**config.mk**
```make
export PLATFORM = ihp-sg13g2
export DESIGN_NAME = seq_display
export DESIGN_NICKNAME = d
export VERILOG_FILES = /design/src/rtl/seq_display.sv
export SDC_FILE = /design/constraint.sdc
export NUM_CORES = 1
export LEC_CHECK = 0
export BUFFER_PORTS_ARGS = -buffer_cell sg13g2_buf_4
export CORE_ASPECT_RATIO = 2
export CORE_MARGIN = 25
export CORE_UTILIZATION = 45
export DETAILED_ROUTE_END_ITERATION = 7
export HOLD_SLACK_MARGIN = 0.03
export PLACE_DENSITY = 0.69
export SLEW_MARGIN = 5
export SYNTH_ARGS = -nofsm -noshare
export SYNTH_HDL_FRONTEND = slang
export SYNTH_SLANG_ARGS = --single-unit
```
**constraint.sdc**
```tcl
create_clock -name clk -period 2.22 [get_ports clk]
set_input_delay 0.333 -clock clk [delete_from_list [all_inputs] [get_ports clk]]
set_output_delay 0.333 -clock clk [all_outputs]
set_load 0.01 [all_outputs]
```
**src/rtl/seq_display.sv**
```systemverilog
// Plays a stored pattern of four colours on one-hot LEDs, one step per flash,
// pacing an external step counter. Optional all-LED finale: SEQ_DISPLAY_ALL_FLASH_EN.
module seq_display #(
  parameter int unsigned SIZE       = 4,
  parameter int unsigned ON_CYCLES  = 25000000,
  parameter int unsigned OFF_CYCLES = 12500000
) (
  input  logic            clk,
  input  logic            R,
  input  logic            new_game,
  input  logic            start,
  input  logic [SIZE-1:0] round,
  input  logic [SIZE-1:0] seq_idx,
  input  logic            end_seq,
  output logic            step_en,
  output logic [3:0]      led,
  output logic            busy,
  output logic            done
);

  localparam int unsigned DEPTH = 2 ** SIZE;
  localparam int unsigned MAXC  = (ON_CYCLES > OFF_CYCLES) ? ON_CYCLES : OFF_CYCLES;
  localparam int unsigned CW    = (MAXC > 1) ? $clog2(MAXC + 1) : 1;
  localparam logic [CW-1:0] ON_LOAD  = CW'(ON_CYCLES - 1);
  localparam logic [CW-1:0] OFF_LOAD = CW'(OFF_CYCLES - 1);
  localparam logic [7:0]    LFSR_SEED = 8'hA5;

  typedef enum logic [2:0] {
    S_IDLE,
    S_FILL,
    S_ON,
    S_OFF,
    S_WAIT,
    S_DONE
`ifdef SEQ_DISPLAY_ALL_FLASH_EN
    , S_FLASH
`endif
  } state_e;

  state_e          state_q;
  logic [CW-1:0]   cnt_q;
  logic [SIZE-1:0] fill_idx_q;
  logic [7:0]      lfsr_q;
  logic [7:0]      lfsr_d;
  logic [1:0]      mem_q [DEPTH];
  logic [3:0]      led_q;
  logic            step_en_q;
  logic            busy_q;
  logic            done_q;
  logic [3:0]      step_led;
  logic            unused_round;

  // Fibonacci LFSR, x^8+x^6+x^5+x^4+1
  assign lfsr_d   = {lfsr_q[6:0], lfsr_q[7] ^ lfsr_q[5] ^ lfsr_q[4] ^ lfsr_q[3]};
  assign step_led = 4'b0001 << mem_q[seq_idx];

  // Playback ends on end_seq alone; round is carried only for visibility.
  assign unused_round = ^round;

  always_ff @(posedge clk) begin
    if (R) begin
      state_q    <= S_IDLE;
      cnt_q      <= '0;
      fill_idx_q <= '0;
      lfsr_q     <= LFSR_SEED;
      led_q      <= '0;
      step_en_q  <= 1'b0;
      busy_q     <= 1'b0;
      done_q     <= 1'b0;
      for (int unsigned i = 0; i < DEPTH; i++) mem_q[i] <= '0;
    end else begin
      lfsr_q    <= lfsr_d;
      step_en_q <= 1'b0;
      done_q    <= 1'b0;
      unique case (state_q)
        S_IDLE: begin
          // Entry 0 is written on the IDLE->FILL edge so it captures the current
          // LFSR value; FILL then writes 1..DEPTH-1 and uses its wrap cycle to exit.
          if (new_game) begin
            mem_q[0]   <= lfsr_q[1:0];
            fill_idx_q <= SIZE'(1);
            busy_q     <= 1'b1;
            state_q    <= S_FILL;
          end else if (start) begin
            led_q   <= step_led;
            cnt_q   <= ON_LOAD;
            busy_q  <= 1'b1;
            state_q <= S_ON;
          end
        end
        S_FILL: begin
          if (fill_idx_q == '0) begin
            busy_q  <= 1'b0;
            state_q <= S_IDLE;
          end else begin
            mem_q[fill_idx_q] <= lfsr_q[1:0];
            fill_idx_q        <= fill_idx_q + 1'b1;
          end
        end
        S_ON: begin
          if (cnt_q == '0) begin
            led_q     <= '0;
            cnt_q     <= OFF_LOAD;
            step_en_q <= (OFF_LOAD == '0);
            state_q   <= S_OFF;
          end else begin
            led_q <= step_led;
            cnt_q <= cnt_q - 1'b1;
          end
        end
        S_OFF: begin
          if (cnt_q == '0) begin
            state_q <= S_WAIT;
          end else begin
            cnt_q     <= cnt_q - 1'b1;
            step_en_q <= (cnt_q == CW'(1));
          end
        end
        S_WAIT: begin
          if (end_seq) begin
`ifdef SEQ_DISPLAY_ALL_FLASH_EN
            led_q   <= '1;
            cnt_q   <= ON_LOAD;
            state_q <= S_FLASH;
`else
            done_q  <= 1'b1;
            state_q <= S_DONE;
`endif
          end else begin
            led_q   <= step_led;
            cnt_q   <= ON_LOAD;
            state_q <= S_ON;
          end
        end
`ifdef SEQ_DISPLAY_ALL_FLASH_EN
        S_FLASH: begin
          if (cnt_q == '0) begin
            led_q   <= '0;
            done_q  <= 1'b1;
            state_q <= S_DONE;
          end else begin
            cnt_q <= cnt_q - 1'b1;
          end
        end
`endif
        S_DONE: begin
          busy_q  <= 1'b0;
          state_q <= S_IDLE;
        end
        default: begin
          busy_q  <= 1'b0;
          led_q   <= '0;
          state_q <= S_IDLE;
        end
      endcase
    end
  end

  assign step_en = step_en_q;
  assign led     = led_q;
  assign busy    = busy_q;
  assign done    = done_q;

endmodule

```
======== After elaboration in Yosys (flattened, before gate mapping) ========
Memory sizes are Yosys's and may differ from the RTL's.
Index checks and enable logic that the tools add are counted.
operators by class
  reductions and logical operators ........ 15
  equal/unequal tests ..................... 16
  bitwise gates (word level) .............. 8
  shift-type cells ........................ 1
  mux-type cells .......................... 40
  $add $sub $neg .......................... 2
operator list
  cell                     count
  $mux W25                 5
  $pmux W25 S4             1
  $mux W4                  7
  $eq A25 B1 Y1 const B    1
  $logic_not A25 Y1        1
  $sub A25 B1 Y25 const B  1
  $mux W3                  6
  $ne A2 B2 Y1 const B     9
  $pmux W4 S4              1
  $mux W1                  15
  $pmux W3 S5              1
  $reduce_or A3 Y1         3
  $pmux W4 S2              1
  $reduce_and A4 Y1        2
  $eq A3 B2 Y1 const B     2
  $eq A3 B3 Y1 const B     2
  $reduce_and A3 Y1        2
  $reduce_and A5 Y1        1
  $add A4 B1 Y4 const B    1
  $logic_not A4 Y1         1
  $mux W2                  2
  $not A1 Y1               4
  $reduce_bool A4 Y1       1
  $reduce_or A2 Y1         2
  other kinds (8)          10
storage, ports and cells
  bits in writable memories ............... 32
  output and inout port bits .............. 7
  memories kept ........................... 1
  input port bits ......................... 13
  bits in registers ....................... 47
memory list
  memory  depth  bits a word  read ports  clocked after memory_dff  write ports  line  source
  mem_q   16     2            1           0                         16           45    logic [1:0] mem_q [DEPTH];

======== Depth between registers and ports, before layout ========
Gate-level depths: netlist (run 1).
  depth in word-level cells ............... 7
  mapped depth ............................ 9
  gate-level depth less buffers ........... 6

======== Least setup slack after synthesis (run 1) ========
Ideal clock, no wire load.
  kind .................................... reg-to-reg
  start point ............................. register cnt_q[5]
  end point ............................... register cnt_q[11]
  data required time ...................... 2,103 ps
  path slack .............................. 967 ps
  library setup time ...................... 117 ps
  clock period less this slack ............ 1,253 ps
  arrival ................................. 1,137 ps
  cell stages (with the launch flop) ...... 9
  cell sequence ........................... dfrbpq_1 nor4_2 and3_1 buf_8 nand4_1 buf_4 a21oi_1 or4_1 a21o_1
on the way
  longest elaborated chain between the ends .. 3
  elaborated cells on any way between the ends .. 7
  classes of those cells .................. add/sub (1); eq/ne (1); mux (3); reduce/logical (2)
RTL lines
  item                                                         line  source
  start, declared                                              41    logic [CW-1:0] cnt_q;
  start signal, assigned                                       108   cnt_q <= cnt_q - 1'b1;
  start signal, assigned                                       115   cnt_q <= cnt_q - 1'b1;
  $sub A25 B1 Y25 / $logic_not A25 Y1 (equally long branches)  --
  $mux W25, or another cell as far along                       112   if (cnt_q == '0) begin
  $pmux W25 S4 / $reduce_and A5 Y1 (equally long branches)     --
Parallel ways exist; a longest one is shown, timed or not. The select of a mux whose other input is x is not followed.
A chain may end at the register's enable or synchronous reset.

======== Worst setup path after layout (run 1) ========
  start point ............................. register state_q[2]
  end point ............................... register cnt_q[14]
on the way
  longest elaborated chain between the ends .. 3
  elaborated cells on any way between the ends .. 11
  classes of those cells .................. eq/ne (7); mux (1); reduce/logical (3)
RTL lines
  item                                                                 line  source
  start, declared                                                      40    state_e state_q;
  start signal, assigned                                               62    state_q <= S_IDLE;
  start signal, assigned                                               83    state_q <= S_FILL;
  start signal, assigned                                               88    state_q <= S_ON;
  $eq A3 B3 Y1, or another cell as far along                           75    unique case (state_q)
  $reduce_bool A4 Y1 (no line) / $ne A2 B2 Y1 (equally long branches)  --
  $reduce_and A5 Y1 (no line)                                          --
Parallel ways exist; a longest one is shown, timed or not.

==> results of run 1 <==
-- routing by layer --
layer	global-route usage (%)	routed length, um
Metal5	0	0
Metal3	6.63	4560
Metal2	18.5	9360
Metal4	0.183	677
-- cell type report --
class / count / area, um^2
clock inverters: 1 / 5.44
multi-input cells: 335 / 3730
clock buffers: 17 / 749
flip-flops and latches: 79 / 3870
inverters: 13 / 70.8
fillers: 973 / 7930
tie cells: 79 / 573
repair buffers: 41 / 408
-- how the worst min path moves through the flow --
stage,cells after the start,slack [ns],to
5_1_grt,1,0.27,lfsr_q[3]
3_3_place_gp,1,0.25,lfsr_q[3]
4_1_cts,1,0.27,lfsr_q[3]
2_1_floorplan,1,0.25,lfsr_q[3]
3_5_place_dp,1,0.26,lfsr_q[3]
6_report,1,0.26,lfsr_q[3]
-- power by group through the flow --
| stage | logic, mW | clock network, mW | registers [mW] |
|---|---|---|---|
| finish | 1.24 | 1.53 | 2.40 |
| global route | 1.36 | 1.60 | 2.43 |
| CTS | 1.22 | 1.55 | 2.40 |
| detailed placement | 1.21 | 0 | 2.42 |
| global placement | 1.19 | 0 | 2.41 |
| floorplan | 1.05 | 0 | 2.36 |
-- cells by family (layout without fill, tap and decap cells) --
logic type | after synthesis | count (layout) | synth area share [%]
compound gates | 86 | 86 | 10.7
xor+xnor | 7 | 7 | 1.27
buf+inv | 46 | 72 | 5.31
flops | 79 | 79 | 48.2
mux | 39 | 39 | 11.1
other cells | 1 | 79 | 0.0904
simple gates | 203 | 203 | 23.4
-- metrics by stage --
step                instance area (um^2)  power, mW  instances
floorplan                           8600       3.41        539
global placement                    8650       3.60        547
detailed placement                  8650       3.63        547
CTS                                 9410       5.17        565
global route                        9410       5.39        565
finish                              9410       5.17        565
-- cell usage in the layout (no fill, tap or decap), types with 15 or more instances in the layout --
cell type  count
buf_4         15
nand2_1       32
buf_1         25
nor3_1        18
nand2b_1      19
tiehi         79
dfrbpq_1      79
nand3_1       15
mux2_1        29
o21ai_1       32
buf_16        16
nor2b_1       38
a21oi_1       33
nor2_1        28
-- worst register-to-register path: stages, from the launching register on --
cell and delay (ns):
dfrbpq_1 0.24, buf_1 0.19, nand2b_1 0.11, nor3_1 0.25, nor2_2 0.16, o21ai_1 0.07, buf_1 0.21, o21ai_1 0.08
a221oi_1 0.16
-- sequential cells by signal, summed over array words and instances (netlist names) --
name / flops
mem_q: 32
cnt_q: 25
lfsr_q: 8
fill_idx_q: 4
led: 4
state_q: 3
busy: 1
done: 1
step_en: 1
==> impl_metrics.toml, run 1 <==
[synth]
yosys_warnings = 1
syn-instance-count = 461
yosysTopAreaCell = "dfrbpq_1"
synth_ff_type = "dfrbpq_1"
synth_area_per_cell_um2 = 17.4
yosysMostFrequentCell = "dfrbpq_1"
yosysUniqueCellTypes = 36
synth_area_leaders = "dfrbpq_1, mux2_1, nor2b_1, mux4_1, a21oi_1"
ys_seq_area_share_pct = 48.2
synthTopCellsByCount = "dfrbpq_1, nor2b_1, a21oi_1, nand2_1, o21ai_1"
synth-seq-cells = 79
netlist_area_mm2 = 0.00803
yosys.area.top_type_share_pct = 48.2

[critical_path]
r2r_start = "state_q[2]"
crit_path_cell_trace = "buf_1 > nand2b_1 > nor3_1 > nor2_2 > o21ai_1 > buf_1 > o21ai_1 > a221oi_1"
startpoint_type = "flop"
worst-setup-path-type = "flop to flop"
crit_cells = 8
required_ns = 2.37
endpoint = "cnt_q[14]"
startpoint = "state_q[2]"
r2r-end = "cnt_q[14]"
reg2reg_slack_ns = 0.61
r2r_cells = 8
worst-path-buf-inv = 2
crit_slowest_cell = "nor3_1"
crit_fanout = 7
cp.arrival_ns = 1.76
crit_family = "simple AND/OR/NAND/NOR gates"
max_stage_delay_ns = 0.25
end_kind = "flop"

[clock_network]
cts-root-buf = "buf_8"
cts_buffer_depth = 2
cts_buffers = 17
clock_latency_ns = 0.30
cts.htree.levels = 4
numClockSinks = 79
path_clk_slew_ns = 0.03
cts-hold-fix-buffers = 0
cts_tree = "done"
cts-resized-gates = 0
cts_setup_buffers = 0

[floorplan]
num_rows = 49
core_mm2 = 0.0173
tap_cells = 0
fp.dieW_um = 144
die_h_um = 239
die_area_mm2 = 0.0345
initial_core_util_pct = 46.3
ios = 20

[timing]
final-hold-violation-count = 0
rsz0062_at_grt = "false"
layout_setup_ws_ns = 0.606
setup_violations = 0
fin_crit_ns = 1.61
hold_ws_ns = 0.263
finalMaxSlewViolations = 0
final.setup.tns_ns = 0
finClkSkew_ns = 0.00666
drv_fanout = 1
worst_pin_slew_ns = 0.400
max_slew_margin_pct = 84.1
fin_crit_sh_pct = 72.7
fmax_mhz = 620

[power]
power.density_mw_per_mm2 = 550
swShare_pct = 26.7
leakage_nw = 543
seqPwrFrac_pct = 46.4
p_comb_share_pct = 23.9
p_int_mw = 3.79
p_clk_share_pct = 29.7
ir_worst_vdd_v = 0.00916
switchingPower_mw = 1.38

[cells_and_area]
fin_nets = 579
diodes = 0
final_core_util_pct = 54.3
drive_gt1_share_pct = 8.14
area_delta_synth_final_pct = 17.1

[detailed_routing]
avgViaCountPerCell = 6.22
drc = 0
vias = 3515
drt_iter0_drc = 272
antenna_left = 0
wirelength_um = 14600
drt_pass1_iterations = 4
wl_per_cell_um = 25.8

[grt]
gr-total-overflow = 0
antenna_found_initial = 0
grt_pass1_wl_um = 22900
grt_max_degree = 17
track_usage_pct = 5.96
grt_pass1_vias = 3406

[place]
dp.final_hpwl_um = 11500
dp_slack_ns = 0.654
place_congestion = 0.455
portBuffers = 15

[min_path]
worst_hold_path_type = "flop to flop"
min-delay-start = "lfsr_q[2]"

[status]
status = "finished, violations left"
violations = "max-fanout violations"

[flow_run]
maxCapViolCount = 0
(Power assumes the default switching activity.)
==> run 2, diff against run 1 <==
Settings changed: ABC_AREA set to 1, PLACE_DENSITY 0.69 to 0.72.
Clock period 2.22 ns to 1.4 ns, I/O delays scaled along.
==> impl_metrics.toml, run 2 <==
[status]
status = "finished, violations left"
violations = "max-fanout violations"

[flow_run]
maxCapViolCount = 0

[synth]
yosys_warnings = 1
yosysUniqueCellTypes = 29
synth_area_per_cell_um2 = 14.5
netlist_area_mm2 = 0.00775
yosys.area_share.xor_xnor_pct = 0.936
synthSimpleGateAreaFrac_pct = 28.8
ys_seq_area_share_pct = 49.9
synth_ff_type = "dfrbpq_1"
yosys.area.top_type_share_pct = 49.9
synthTopCellsByCount = "nand2_1, dfrbpq_1, nand3_1, o21ai_1, inv_1"
synth_comb_area_leader = "simple AND/OR/NAND/NOR gates"
synth_compound_area_share_pct = 13.0
syn-instance-count = 536
yosysMostFrequentCell = "nand2_1"
synth-seq-cells = 79
yosysTopAreaCell = "dfrbpq_1"
synth_area_leaders = "dfrbpq_1, nand2_1, nand3_1, o21ai_1, a21oi_1"
synthMuxAreaShare_pct = 0

[cells_and_area]
multi_input_area_mm2 = 0.00343
fin_nets = 699
reg_top3 = "mem_q x32, cnt_q x25, lfsr_q x8"
instances_no_fill = 685
area_delta_synth_final_pct = 26.3
layout_common_cells = "nand2_1, tiehi, dfrbpq_1"
final_common_cell = "nand2_1"
drive_gt1_share_pct = 15.3
largest_reg_flops = 32
fin_area_mm2 = 0.00979
diodes = 0
final_core_util_pct = 58.6
regArea_mm2 = 0.00387
regMostFlops = "mem_q"
nFillCells = 903

[timing]
max_slew_margin_pct = 89.5
worst_pin_slew_ns = 0.264
fmax_mhz = 730
drv_fanout = 1
final-hold-violation-count = 0
fin_crit_sh_pct = 97.8
setup_violations = 0
rsz0062_at_grt = "true"
finClkSkew_ns = 0.00561
fin_crit_ns = 1.37
finalMaxSlewViolations = 0

[clock_network]
cts.htree.levels = 4
cts-root-buf = "buf_8"
cts-hold-fix-buffers = 0
cts_buffers = 17
numClockSinks = 79
cts_buffer_depth = 2
path_clk_slew_ns = 0.03
cts_tree = "done"
clock_latency_ns = 0.29

[min_path]
worst_hold_path_type = "input port to flop"

[place]
dp.final_hpwl_um = 11900
place_congestion = 0.493
portBuffers = 15
dp.cells = 654
placed_cell_area_mm2 = 0.00870

[critical_path]
required_ns = 1.56
startpoint = "cnt_q[1]"
endpoint = "cnt_q[22]"
r2r_cells = 11
crit_fanout = 3
worst-setup-path-type = "flop to flop"
r2r_start = "cnt_q[1]"
end_kind = "flop"
r2r-end = "cnt_q[22]"
reg2reg_slack_ns = 0.03
cp.arrival_ns = 1.53
startpoint_type = "flop"

[grt]
antenna_found_initial = 0
grt_max_degree = 17
track_usage_pct = 6.42
gr-total-overflow = 0
grt_pass1_vias = 3686
grt_pass1_wl_um = 23600

[power]
ir_worst_vdd_v = 0.00757
p_clk_share_pct = 30.3
power.density_mw_per_mm2 = 815
switchingPower_mw = 2.00
swShare_pct = 25.0
p_int_mw = 5.98
p_comb_share_pct = 24.7
seqPwrFrac_pct = 45.0
leakage_nw = 491

[detailed_routing]
drt_iter0_drc = 348
vias = 3942
drc = 0
avgViaCountPerCell = 5.75
antenna_left = 0
wirelength_um = 14900
drt_pass1_iterations = 4
wl_per_cell_um = 21.8

[floorplan]
ios = 20
num_rows = 48
core_mm2 = 0.0167
tap_cells = 0
fp.dieW_um = 143
die_area_mm2 = 0.0337
initial_core_util_pct = 46.4
die_h_um = 236
run 2: stage by stage:
| stage | setup WS, ns | power [mW] | setup TNS (ns) | hold WS, ns |
|---|---|---|---|---|
| 3_5_place_dp | 0.0192 | 5.28 | 0 | 0.272 |
| 5_1_grt | -0.0587 | 8.33 | -0.566 | 0.126 |
| 4_1_cts | 0.00189 | 7.72 | 0 | 0.117 |
| 2_1_floorplan | 0.224 | 4.79 | 0 | 0.246 |
| 3_3_place_gp | 0.0520 | 5.23 | 0 | 0.259 |
| 6_report | 0.0304 | 7.98 | 0 | 0.141 |
run 2: cell type report:
type / instances / area share [%]
flip-flops and latches: 79 / 39.6
multi-input cells: 377 / 35.1
clock inverters: 1 / 0.0556
repair buffers: 74 / 8.39
tie cells: 79 / 5.86
clock buffers: 17 / 7.65
inverters: 58 / 3.43
run 2: cells by family (layout without fill, tap and decap cells):
group / Yosys count / in the layout
compound gates: 108 / 108
other cells: 1 / 79
buf+inv: 79 / 150
simple gates: 264 / 264
xor+xnor: 5 / 5
flops: 79 / 79
run 2: power groups by stage:
stage	registers, mW	clock network, mW	logic (mW)
2_1_floorplan	3.58	0	1.20
3_3_place_gp	3.60	0	1.63
3_5_place_dp	3.61	0	1.67
4_1_cts	3.59	2.46	1.68
5_1_grt	3.61	2.54	2.18
6_report	3.59	2.42	1.97
run 2: per-layer routing:
| metal | track usage, % | wire length (um) |
|---|---|---|
| Metal5 | 0 | 24 |
| Metal4 | 0.675 | 1060 |
| Metal3 | 7.50 | 4750 |
| Metal2 | 18.8 | 9090 |
run 2: worst max-delay path, cell delays in order (launching register included):
cell and delay, ns:
dfrbpq_1 0.19, nor2_2 0.08, nand2_2 0.08, nor2b_2 0.09, nand3_1 0.16, buf_1 0.11
nor3_2 0.12, buf_1 0.10, nor2_2 0.05, a21oi_2 0.13, nand2_2 0.06, a21oi_1 0.07
run 2: how the worst min path moves through the flow:
| stage | start | to | slack, ns | cells after the start |
|---|---|---|---|---|
| 6_report | end_seq | state_q[2] | 0.14 | 3 |
| 5_1_grt | end_seq | state_q[2] | 0.13 | 3 |
| 4_1_cts | end_seq | done | 0.12 | 3 |
| 3_5_place_dp | lfsr_q[6] | lfsr_q[7] | 0.27 | 1 |
| 3_3_place_gp | lfsr_q[6] | lfsr_q[7] | 0.26 | 1 |
| 2_1_floorplan | lfsr_q[2] | lfsr_q[3] | 0.25 | 1 |
run 2: repair_timing:
action | in CTS | in global routing
setup buffers | 0 | 14
endpoints found under the setup margin | 0 | 45
gates resized for setup | 0 | 40
